## src/rtl/membus_arbiter.sv

```systemverilog
// membus_arbiter
//
// Two-master (ibus, dbus) to one-slave MemBus arbiter. Commands are granted
// round-robin and forwarded combinationally. Every forwarded read pushes its
// source tag into an in-order tag FIFO, and the FIFO head steers each memory
// response back to the master that issued the read. Writes return nothing
// and take no FIFO entry.
//
// Ports
//   clk, reset            clock, asynchronous active-low reset
//   ibus_cmd_*            ibus read command (valid/ready/address)
//   ibus_rsp_*            ibus read response (valid/ready/rdata)
//   dbus_cmd_*            dbus command (valid/ready/address/write/wdata/wmask)
//   dbus_rsp_*            dbus read response (valid/ready/rdata)
//   mem_cmd_*             shared memory command
//   mem_rsp_*             shared memory response
//   protocol_error        sticky: a response arrived with no read outstanding
//
// Parameter
//   DEPTH                 maximum outstanding reads, power of two, >= 2
module membus_arbiter #(
  parameter int DEPTH = 4
) (
  input  logic        clk,
  input  logic        reset,

  input  logic        ibus_cmd_valid,
  output logic        ibus_cmd_ready,
  input  logic [31:0] ibus_cmd_payload_address,
  output logic        ibus_rsp_valid,
  input  logic        ibus_rsp_ready,
  output logic [31:0] ibus_rsp_payload_rdata,

  input  logic        dbus_cmd_valid,
  output logic        dbus_cmd_ready,
  input  logic [31:0] dbus_cmd_payload_address,
  input  logic        dbus_cmd_payload_write,
  input  logic [31:0] dbus_cmd_payload_wdata,
  input  logic [3:0]  dbus_cmd_payload_wmask,
  output logic        dbus_rsp_valid,
  input  logic        dbus_rsp_ready,
  output logic [31:0] dbus_rsp_payload_rdata,

  output logic        mem_cmd_valid,
  input  logic        mem_cmd_ready,
  output logic [31:0] mem_cmd_payload_address,
  output logic        mem_cmd_payload_write,
  output logic [31:0] mem_cmd_payload_wdata,
  output logic [3:0]  mem_cmd_payload_wmask,
  input  logic        mem_rsp_valid,
  output logic        mem_rsp_ready,
  input  logic [31:0] mem_rsp_payload_rdata,

  output logic        protocol_error
);

  localparam int AW = $clog2(DEPTH);
  localparam logic [AW:0]   FULL_CNT = (AW+1)'(DEPTH);
  localparam logic [AW:0]   CNT_ONE  = (AW+1)'(1);
  localparam logic [AW-1:0] PTR_ONE  = AW'(1);

  typedef enum logic [1:0] {
    ARB    = 2'd0,
    HOLD_I = 2'd1,
    HOLD_D = 2'd2
  } state_t;

  state_t        r_state;
  state_t        w_state_nxt;
  logic [AW:0]   r_count;
  logic [AW-1:0] r_wptr;
  logic [AW-1:0] r_rptr;
  logic [DEPTH-1:0] r_tags;     // 0 = ibus, 1 = dbus
  logic          r_last_src;    // 0 = ibus, 1 = dbus
  logic          r_perr;

  logic w_room;
  logic w_i_elig;
  logic w_d_elig;
  logic w_gnt_any;
  logic w_gnt_d;
  logic w_cmd_hs;
  logic w_push;
  logic w_pop;
  logic w_empty;
  logic w_head;
  logic w_spurious;

  // Room is judged on the registered count, so a pop in the same cycle does
  // not free a slot until the next cycle.
  assign w_room   = (r_count < FULL_CNT);
  assign w_i_elig = ibus_cmd_valid & w_room;
  assign w_d_elig = dbus_cmd_valid & (dbus_cmd_payload_write | w_room);

  // Grant selection
  always_comb begin
    w_gnt_any = 1'b0;
    w_gnt_d   = 1'b0;
    case (r_state)
      ARB: begin
        w_gnt_any = w_i_elig | w_d_elig;
        if (w_i_elig && w_d_elig) begin
          // Tie: serve whoever was not served last.
          w_gnt_d = ~r_last_src;
        end else begin
          w_gnt_d = w_d_elig;
        end
      end
      HOLD_I: begin
        w_gnt_any = 1'b1;
        w_gnt_d   = 1'b0;
      end
      HOLD_D: begin
        w_gnt_any = 1'b1;
        w_gnt_d   = 1'b1;
      end
      default: begin
        w_gnt_any = 1'b0;
        w_gnt_d   = 1'b0;
      end
    endcase
  end

  // Command forwarding
  always_comb begin
    mem_cmd_valid           = 1'b0;
    mem_cmd_payload_address = ibus_cmd_payload_address;
    mem_cmd_payload_write   = 1'b0;
    mem_cmd_payload_wdata   = dbus_cmd_payload_wdata;
    mem_cmd_payload_wmask   = 4'h0;
    ibus_cmd_ready          = 1'b0;
    dbus_cmd_ready          = 1'b0;
    if (w_gnt_d) begin
      mem_cmd_valid           = w_gnt_any & dbus_cmd_valid;
      mem_cmd_payload_address = dbus_cmd_payload_address;
      mem_cmd_payload_write   = dbus_cmd_payload_write;
      mem_cmd_payload_wmask   = dbus_cmd_payload_wmask;
      dbus_cmd_ready          = w_gnt_any & mem_cmd_ready;
    end else begin
      mem_cmd_valid           = w_gnt_any & ibus_cmd_valid;
      ibus_cmd_ready          = w_gnt_any & mem_cmd_ready;
    end
  end

  assign w_cmd_hs = mem_cmd_valid & mem_cmd_ready;
  assign w_push   = w_cmd_hs & ~mem_cmd_payload_write;

  // Next-state logic
  always_comb begin
    w_state_nxt = r_state;
    case (r_state)
      ARB: begin
        if (w_gnt_any && !mem_cmd_ready) begin
          w_state_nxt = w_gnt_d ? HOLD_D : HOLD_I;
        end
      end
      HOLD_I, HOLD_D: begin
        if (w_cmd_hs) begin
          w_state_nxt = ARB;
        end
      end
      default: w_state_nxt = ARB;
    endcase
  end

  // Response routing: the FIFO head owns the response channel.
  assign w_empty    = (r_count == '0);
  assign w_head     = r_tags[r_rptr];
  assign w_spurious = w_empty & mem_rsp_valid;

  always_comb begin
    ibus_rsp_valid = 1'b0;
    dbus_rsp_valid = 1'b0;
    mem_rsp_ready  = 1'b0;
    if (w_empty) begin
      // Nobody is waiting: swallow whatever shows up.
      mem_rsp_ready = mem_rsp_valid;
    end else if (w_head) begin
      dbus_rsp_valid = mem_rsp_valid;
      mem_rsp_ready  = dbus_rsp_ready;
    end else begin
      ibus_rsp_valid = mem_rsp_valid;
      mem_rsp_ready  = ibus_rsp_ready;
    end
  end

  assign ibus_rsp_payload_rdata = mem_rsp_payload_rdata;
  assign dbus_rsp_payload_rdata = mem_rsp_payload_rdata;
  assign w_pop          = ~w_empty & mem_rsp_valid & mem_rsp_ready;
  assign protocol_error = r_perr;

  // Control state
  always_ff @(posedge clk or negedge reset) begin
    if (!reset) begin
      r_state    <= ARB;
      r_count    <= '0;
      r_wptr     <= '0;
      r_rptr     <= '0;
      r_last_src <= 1'b0;
      r_perr     <= 1'b0;
    end else begin
      r_state <= w_state_nxt;
      if (w_cmd_hs) begin
        r_last_src <= w_gnt_d;
      end
      if (w_push) begin
        r_wptr <= r_wptr + PTR_ONE;
      end
      if (w_pop) begin
        r_rptr <= r_rptr + PTR_ONE;
      end
      case ({w_push, w_pop})
        2'b10:   r_count <= r_count + CNT_ONE;
        2'b01:   r_count <= r_count - CNT_ONE;
        default: r_count <= r_count;
      endcase
      if (w_spurious) begin
        r_perr <= 1'b1;
      end
    end
  end

  // Tag storage is qualified by the pointers, so it needs no reset.
  always_ff @(posedge clk) begin
    if (w_push) begin
      r_tags[r_wptr] <= w_gnt_d;
    end
  end

endmodule

```

## config.mk

```make
export PLATFORM = asap7
export DESIGN_NAME = membus_arbiter
export DESIGN_NICKNAME = d
export VERILOG_FILES = /design/src/rtl/membus_arbiter.sv
export SDC_FILE = /design/constraint.sdc
export NUM_CORES = 1
export LEC_CHECK = 0
export BUFFER_PORTS_ARGS = -buffer_cell BUFx2_ASAP7_75t_R
export CELL_PAD_IN_SITES_DETAIL_PLACEMENT = 0
export CELL_PAD_IN_SITES_GLOBAL_PLACEMENT = 1
export CORE_ASPECT_RATIO = 0.9
export CORE_MARGIN = 2.5
export CORE_UTILIZATION = 22
export CORNER = BC
export CTS_CLUSTER_SIZE = 40
export DETAILED_ROUTE_END_ITERATION = 7
export PLACE_DENSITY_LB_ADDON = 0.1
export SKIP_LAST_GASP = 1
export SLEW_MARGIN = 10
export SYNTH_ARGS = -nofsm -noshare
export SYNTH_HDL_FRONTEND = slang
export SYNTH_SLANG_ARGS = --single-unit
```

## constraint.sdc

```tcl
# times in ps, capacitances in fF
create_clock -name clk -period 220 [get_ports clk]
set_input_delay 0 -clock clk [delete_from_list [all_inputs] [get_ports clk]]
set_output_delay 0 -clock clk [all_outputs]
set_load 2 [all_outputs]
```

==> reports/qor.yml, run 1 <==
clk_transition_reported_paths_ps: 15
period_share: 1.05
cap_viol_max_count: 0
result_of_the_run: "finished with violations"
timing.critical_path.required_ps: 220
die_height_um: 15.7
avgRoutedWirePerCell_um: 2.32
synth_cell_types: 32
place.detailed.hpwl_um: 837
maxSlewViolCount: 0
power_frac_comb: 0.748
power.density_nw_per_um2: 38200
switching_power_mw: 0.543
p_int_mw: 0.810
nets: 483
tritoncts: "built"
grt_pass1_wl_um: 1340
grt_pass1_vias: 2255
wl_um: 969
grt_overflow: 0
final_critical_path_setup_slack_ps: -10.5
post_route_cells_drive_above_1_share: 0.680
report.final.hold_viol_count: 0
failed_checks: "negative setup slack"
start_kind: "register"
finalClockSkew_ps: 1.82
timing.final.crit_period_ps: 230
drt-pass1-iter-count: 2
min-delay-path-class: "in2out"
p_seq_frac: 0.180
clk_pwr_share: 0.073
area.growth.synth_to_final_pct: 26.2
total_power_mw: 1.35
num_antenna_cells: 0
grt_max_degree: 34
fp.coreArea_sq_um: 121
worstSetupPathType: "reg2out"
synth.avg_cell_area_sq_um: 0.101
worstMarginPinSlew_ps: 67.4
starting_density_of_the_core: 0.232
final.fill_count: 625
clkLatencyLatePin_ps: 38
total_of_warnings_raised_by_yosys: 1
vias_per_cell: 5.84
clock_path_buffers: 2
setup_viol: 37
peakVddDrop_mv: 4.69
clkSinkCount: 15
mappedNetlistArea_sq_um: 28.1
leakage_nw: 21.4
drt_iter0_markers: 31
net_switching_share_of_the_total_power: 0.401
critPathMaxFanout: 17
detail-route-antenna-nets: 0
final_wtd_congestion: 0.525
clockRootBuffer: "BUFx4_ASAP7_75t_R"
slew_headroom: 0.789
total_global_routing_track_utilization: 0.0410
cts_made_buffers: 3
die_w_um: 16.9
detailroute.via_count: 2436
seq_area_frac_synth: 0.190
numPortBuffers: 120
design.die.area_sq_um: 266
fp-row-count: 38
totalNegativeSetupSlack_ps: -273
timing.critical_path.arrival_ps: 230
synth_seq_cells: 15
cts_max_level: 1
unrepaired_setup_endpoints_after_global_routing: "true"
endpoint_kind: "primary output"
clock.fmax_mhz: 4340
syn-instance-count: 277
drc_errors: 0
ioPinCount: 281
-- critical path, stage by stage (launching register included) --
cell and delay, ps:
DFFASRHQNx1_ASAP7_75t_R 51, NAND2x1_ASAP7_75t_R 11, OA22x2_ASAP7_75t_R 23, AND2x2_ASAP7_75t_R 16, OA21x2_ASAP7_75t_R 21, BUFx6f_ASAP7_75t_R 18, AND2x2_ASAP7_75t_R 17, AO21x1_ASAP7_75t_R 15
BUFx2_ASAP7_75t_R 16
-- cell families after synthesis --
| group | synth area share |
|---|---|
| AND/OR/NAND/NOR | 0.240 |
| flip-flops | 0.190 |
| AO/OA/AOI/OAI | 0.226 |
| buffers and inverters | 0.296 |
| XOR/XNOR | 0.0467 |
| other | 0.00156 |
-- cell usage in the layout (no fill, tap or decap), types with 2 or more instances in the layout --
cell type                  n
AND2x2_ASAP7_75t_R        47
AND3x1_ASAP7_75t_R         3
AND4x1_ASAP7_75t_R         4
AO21x1_ASAP7_75t_R        38
AO32x1_ASAP7_75t_R         2
AOI21x1_ASAP7_75t_R        4
BUFx2_ASAP7_75t_R        133
BUFx3_ASAP7_75t_R         17
BUFx4_ASAP7_75t_R          3
BUFx6f_ASAP7_75t_R         5
DFFASRHQNx1_ASAP7_75t_R   11
DFFHQNx1_ASAP7_75t_R       4
INVx1_ASAP7_75t_R         11
NAND2x1_ASAP7_75t_R        7
NOR2x1_ASAP7_75t_R         3
OA21x2_ASAP7_75t_R        11
OAI21x1_ASAP7_75t_R        2
OR4x1_ASAP7_75t_R          4
TIEHIx1_ASAP7_75t_R       11
XNOR2x1_ASAP7_75t_R        2
XNOR2x2_ASAP7_75t_R        5
-- final cells by class --
| class | instances | area, sq um | share of cell area |
|---|---|---|---|
| clock buffers | 4 | 0.539 | 0.0152 |
| multi-input cells | 144 | 14.4 | 0.407 |
| inverters | 12 | 0.539 | 0.0152 |
| tie cells | 11 | 0.481 | 0.0136 |
| well taps | 76 | 2.22 | 0.0625 |
| flip-flops and latches | 15 | 5.34 | 0.150 |
| repair buffers | 155 | 11.9 | 0.336 |
-- path summary, 6_finish.rpt --
path	from	endpoint	slack [ps]	cells past startpoint
max	r_count[2]	mem_cmd_payload_address[5]	-10	8
min	dbus_cmd_payload_wdata[30]	mem_cmd_payload_wdata[30]	0.04	0
min reg2reg	r_tags[2]	r_tags[2]	37	1
min in group asynchronous	reset	protocol_error	9	5
max reg2reg	r_state[0]	r_count[2]	-2	7
max in group asynchronous	reset	r_wptr[1]	199	5
-- registers in the layout, indices dropped and copies added, names as in the netlist --
signal / count
r_count: 3
r_rptr: 2
protocol_error: 1
r_tags: 4
r_last_src: 1
r_state: 2
r_wptr: 2
-- per-stage QoR --
step	utilization	hold slack, ps	std cells	setup slack [ps]	area [sq um]
2_1_floorplan	-	-16.9	287	8.89	28.5
3_3_place_gp	0.273	0.0412	392	4.67	33.1
3_5_place_dp	0.273	0.0412	392	2.82	33.1
4_1_cts	0.289	0.0412	414	-11.6	35.1
5_1_grt	0.292	0.0449	417	-20.1	35.5
6_report	0.292	0.0408	417	-10.5	35.5
-- Yosys cell counts --
cell / number / area share
AND2x2_ASAP7_75t_R: 47 / 0.15
AND3x1_ASAP7_75t_R: 3 / 0.0093
AND4x1_ASAP7_75t_R: 4 / 0.015
AO21x1_ASAP7_75t_R: 39 / 0.12
AO221x2_ASAP7_75t_R: 1 / 0.0057
AO22x1_ASAP7_75t_R: 1 / 0.0047
AO32x1_ASAP7_75t_R: 2 / 0.0083
AOI211x1_ASAP7_75t_R: 1 / 0.0062
AOI21x1_ASAP7_75t_R: 4 / 0.017
AOI22x1_ASAP7_75t_R: 1 / 0.0052
BUFx2_ASAP7_75t_R: 101 / 0.26
BUFx3_ASAP7_75t_R: 3 / 0.0093
BUFx6f_ASAP7_75t_R: 1 / 0.0052
DFFASRHQNx1_ASAP7_75t_R: 11 / 0.15
DFFHQNx1_ASAP7_75t_R: 4 / 0.042
INVx1_ASAP7_75t_R: 11 / 0.017
INVx2_ASAP7_75t_R: 1 / 0.0021
NAND2x1_ASAP7_75t_R: 7 / 0.022
NAND2x2_ASAP7_75t_R: 1 / 0.0052
NAND3x2_ASAP7_75t_R: 1 / 0.010
NOR2x1_ASAP7_75t_R: 3 / 0.0093
NOR3x1_ASAP7_75t_R: 1 / 0.0057
OA211x2_ASAP7_75t_R: 1 / 0.0042
OA21x2_ASAP7_75t_R: 11 / 0.040
OA22x2_ASAP7_75t_R: 1 / 0.0052
OAI21x1_ASAP7_75t_R: 2 / 0.0083
OR2x2_ASAP7_75t_R: 1 / 0.0031
OR4x1_ASAP7_75t_R: 4 / 0.015
TIEHIx1_ASAP7_75t_R: 1 / 0.0016
XNOR2x1_ASAP7_75t_R: 2 / 0.012
XNOR2x2_ASAP7_75t_R: 5 / 0.029
XOR2x2_ASAP7_75t_R: 1 / 0.0057
-- power by group through the flow --
stage          Clock (mW)  Sequential [mW]  Combinational [mW]
2_1_floorplan           0            0.248               0.733
3_3_place_gp            0            0.249               0.979
3_5_place_dp            0            0.248               0.969
4_1_cts             0.102            0.244                1.01
5_1_grt             0.105            0.248                1.07
6_report           0.0985            0.243                1.01
-- routing by layer --
metal | track usage | routed length, um | up-vias
M7 | 0 | 0 | -
M6 | 0.00614 | 12 | 4
M5 | 0.0377 | 162 | 44
M4 | 0.0237 | 132 | 169
M3 | 0.0632 | 330 | 182
M2 | 0.0784 | 332 | 1116
M1 | - | - | 921
-- repair_timing --
item,CTS,global route
endpoints found under the setup margin,35,39
endpoints found under the hold margin,18,0
hold buffers,14,0
setup buffers,5,3
gates resized for setup,4,1
pin swaps,3,5
No activity file was read; power rests on OpenSTA's default activity.
==> run 2, diff against run 1 <==
- CORE_MARGIN: 2.5 -> 1.2
- TNS_END_PERCENT: default -> 30
==> reports/qor.yml, run 2 (synthesis gave the netlist of run 1 again) <==
total_power_mw: 1.33
endpoint_kind: "primary output"
worstSetupPathType: "reg2out"
peakVddDrop_mv: 6.48
numPortBuffers: 120
cap_viol_max_count: 0
timing.critical_path.arrival_ps: 226
delay_of_the_slowest_critical_path_stage_ps: 48
largest-register: "r_tags"
drt_iter0_markers: 35
tritoncts: "built"
worstMarginPinSlew_ps: 61.7
num_antenna_cells: 0
fp-row-count: 39
timing.final.crit_period_ps: 226
layout.cells.most_common_list: "BUFx2_ASAP7_75t_R (129), AND2x2_ASAP7_75t_R (42), AO21x1_ASAP7_75t_R (39), BUFx3_ASAP7_75t_R (14)"
result_of_the_run: "finished with violations"
global_route.usage.m2: 0.106
clk_transition_reported_paths_ps: 14
die_height_um: 13.1
timing.critical_path.slowest_stage_cell: "DFFASRHQNx1_ASAP7_75t_R"
gr-max-usage-layer: "M2"
grt_pass1_wl_um: 1210
vias_per_cell: 5.84
critPathMaxFanout: 13
detailroute.via_count: 2405
post_route_cells_drive_above_1_share: 0.668
avgRoutedWirePerCell_um: 1.93
wl_um: 797
total_global_routing_track_utilization: 0.0501
detail-route-antenna-nets: 0
m2Wirelength_um: 306
clockRootBuffer: "BUFx4_ASAP7_75t_R"
m4_length_um: 63
final_wtd_congestion: 0.512
report.final.hold_viol_count: 0
die_w_um: 14.3
start_kind: "register"
starting_density_of_the_core: 0.226
crit_path_cell_trace: "NAND2x1, OA22x2, AND2x4, OA21x2, BUFx6f, AND2x2, AO21x1, BUFx2"
final_area_sq_um: 35.2
clkLatencyLatePin_ps: 38
cts_made_buffers: 3
finalClockSkew_ps: 2.00
layout.cells.most_common: "BUFx2_ASAP7_75t_R"
wl_m3_um: 306
grt_pass1_vias: 2301
ioPinCount: 281
final.fill_count: 652
clkSinkCount: 15
period_share: 1.03
cts_max_level: 1
power.density_nw_per_um2: 37700
groute.layer.m4.usage: 0.0157
fp.coreArea_sq_um: 125
nets: 476
maxSlewViolCount: 0
multi_input_comb_area_sq_um: 14.7
clock_path_buffers: 2
place.detailed.hpwl_um: 661
grt_overflow: 0
leakage_nw: 21.2
drt-pass1-iter-count: 3
register_area_sq_um: 5.34
grt_max_degree: 39
design.die.area_sq_um: 188
crit_family: "compound AO/OA/AOI/OAI gates"
unrepaired_setup_endpoints_after_global_routing: "true"
failed_checks: "negative setup slack"
final_critical_path_setup_slack_ps: -5.75
drc_errors: 0
pre_cts_slack_ps: 8.65
postPlaceCellArea_sq_um: 33.1
reg.largest.list: "r_tags (4), r_count (3)"
grtUsagem3: 0.0844
totalNegativeSetupSlack_ps: -126
layout.core_utilization: 0.283
min-delay-path-class: "in2out"
largest_reg_flops: 4
timing.critical_path.required_ps: 220
area.growth.synth_to_final_pct: 25.4
path_buf_inv: 2
clock.fmax_mhz: 4430
setup_viol: 32
slew_headroom: 0.807
==> run 2: cell types whose count changed in the layout (fill, tap and decap cells not counted), sizes merged <==
cell and delta:
BUF -7
==> run 2: repair_timing <==
| item | 4_1_cts | 5_1_grt |
|---|---|---|
| gates cloned | 0 | 0 |
| pin swaps | 0 | 0 |
| hold endpoints to repair | 18 | 0 |
| setup buffers | 2 | 1 |
| resized for setup | 11 | 0 |
| hold buffers | 13 | 0 |
| setup endpoints to repair | 31 | 40 |
==> run 2: final timing paths <==
path                                            start                    endpoint  slack, ps  cells after the start
setup / recovery                           r_count[2]  mem_cmd_payload_address[2]         -6                      8
hold / removal             dbus_cmd_payload_wdata[17]   mem_cmd_payload_wdata[17]       0.04                      0
setup reg to reg                           r_count[2]                  r_count[1]          5                      9
hold reg to reg                             r_tags[2]                   r_tags[2]         37                      1
max in group asynchronous                       reset                   r_wptr[0]        200                      5
min in group asynchronous                       reset              protocol_error          8                      5
==> run 2: report_power, final <==
group	leakage (nW)	switching, mW	internal (mW)	total, mW
clock network	0.457	0.0383	0.0632	0.101
registers	1.90	0.0541	0.183	0.237
logic	18.8	0.446	0.544	0.990
total	21.2	0.539	0.791	1.33
==> run 2: per-stage QoR <==
stage / instances / hold slack [ps]
detailed placement: 392 / 0.0412
global placement: 392 / 0.0412
finish: 412 / 0.0404
floorplan: 287 / -16.9
global route: 412 / 0.0440
CTS: 411 / 0.0271
==> run 2: layout make-up <==
type	instances	share of cell area
Sequential cell	15	0.151
Timing Repair Buffer	148	0.322
Tie cell	11	0.0137
Clock buffer	4	0.0153
Tap cell	78	0.0646
Inverter	12	0.0153
Multi-Input combinational cell	144	0.417
==> run 2: per-layer routing <==
metal / share of wire / vias to the layer above
M7: 0 / -
M6: 0.019 / 0
M5: 0.13 / 48
M4: 0.079 / 196
M3: 0.38 / 162
M2: 0.38 / 1093
M1: - / 906
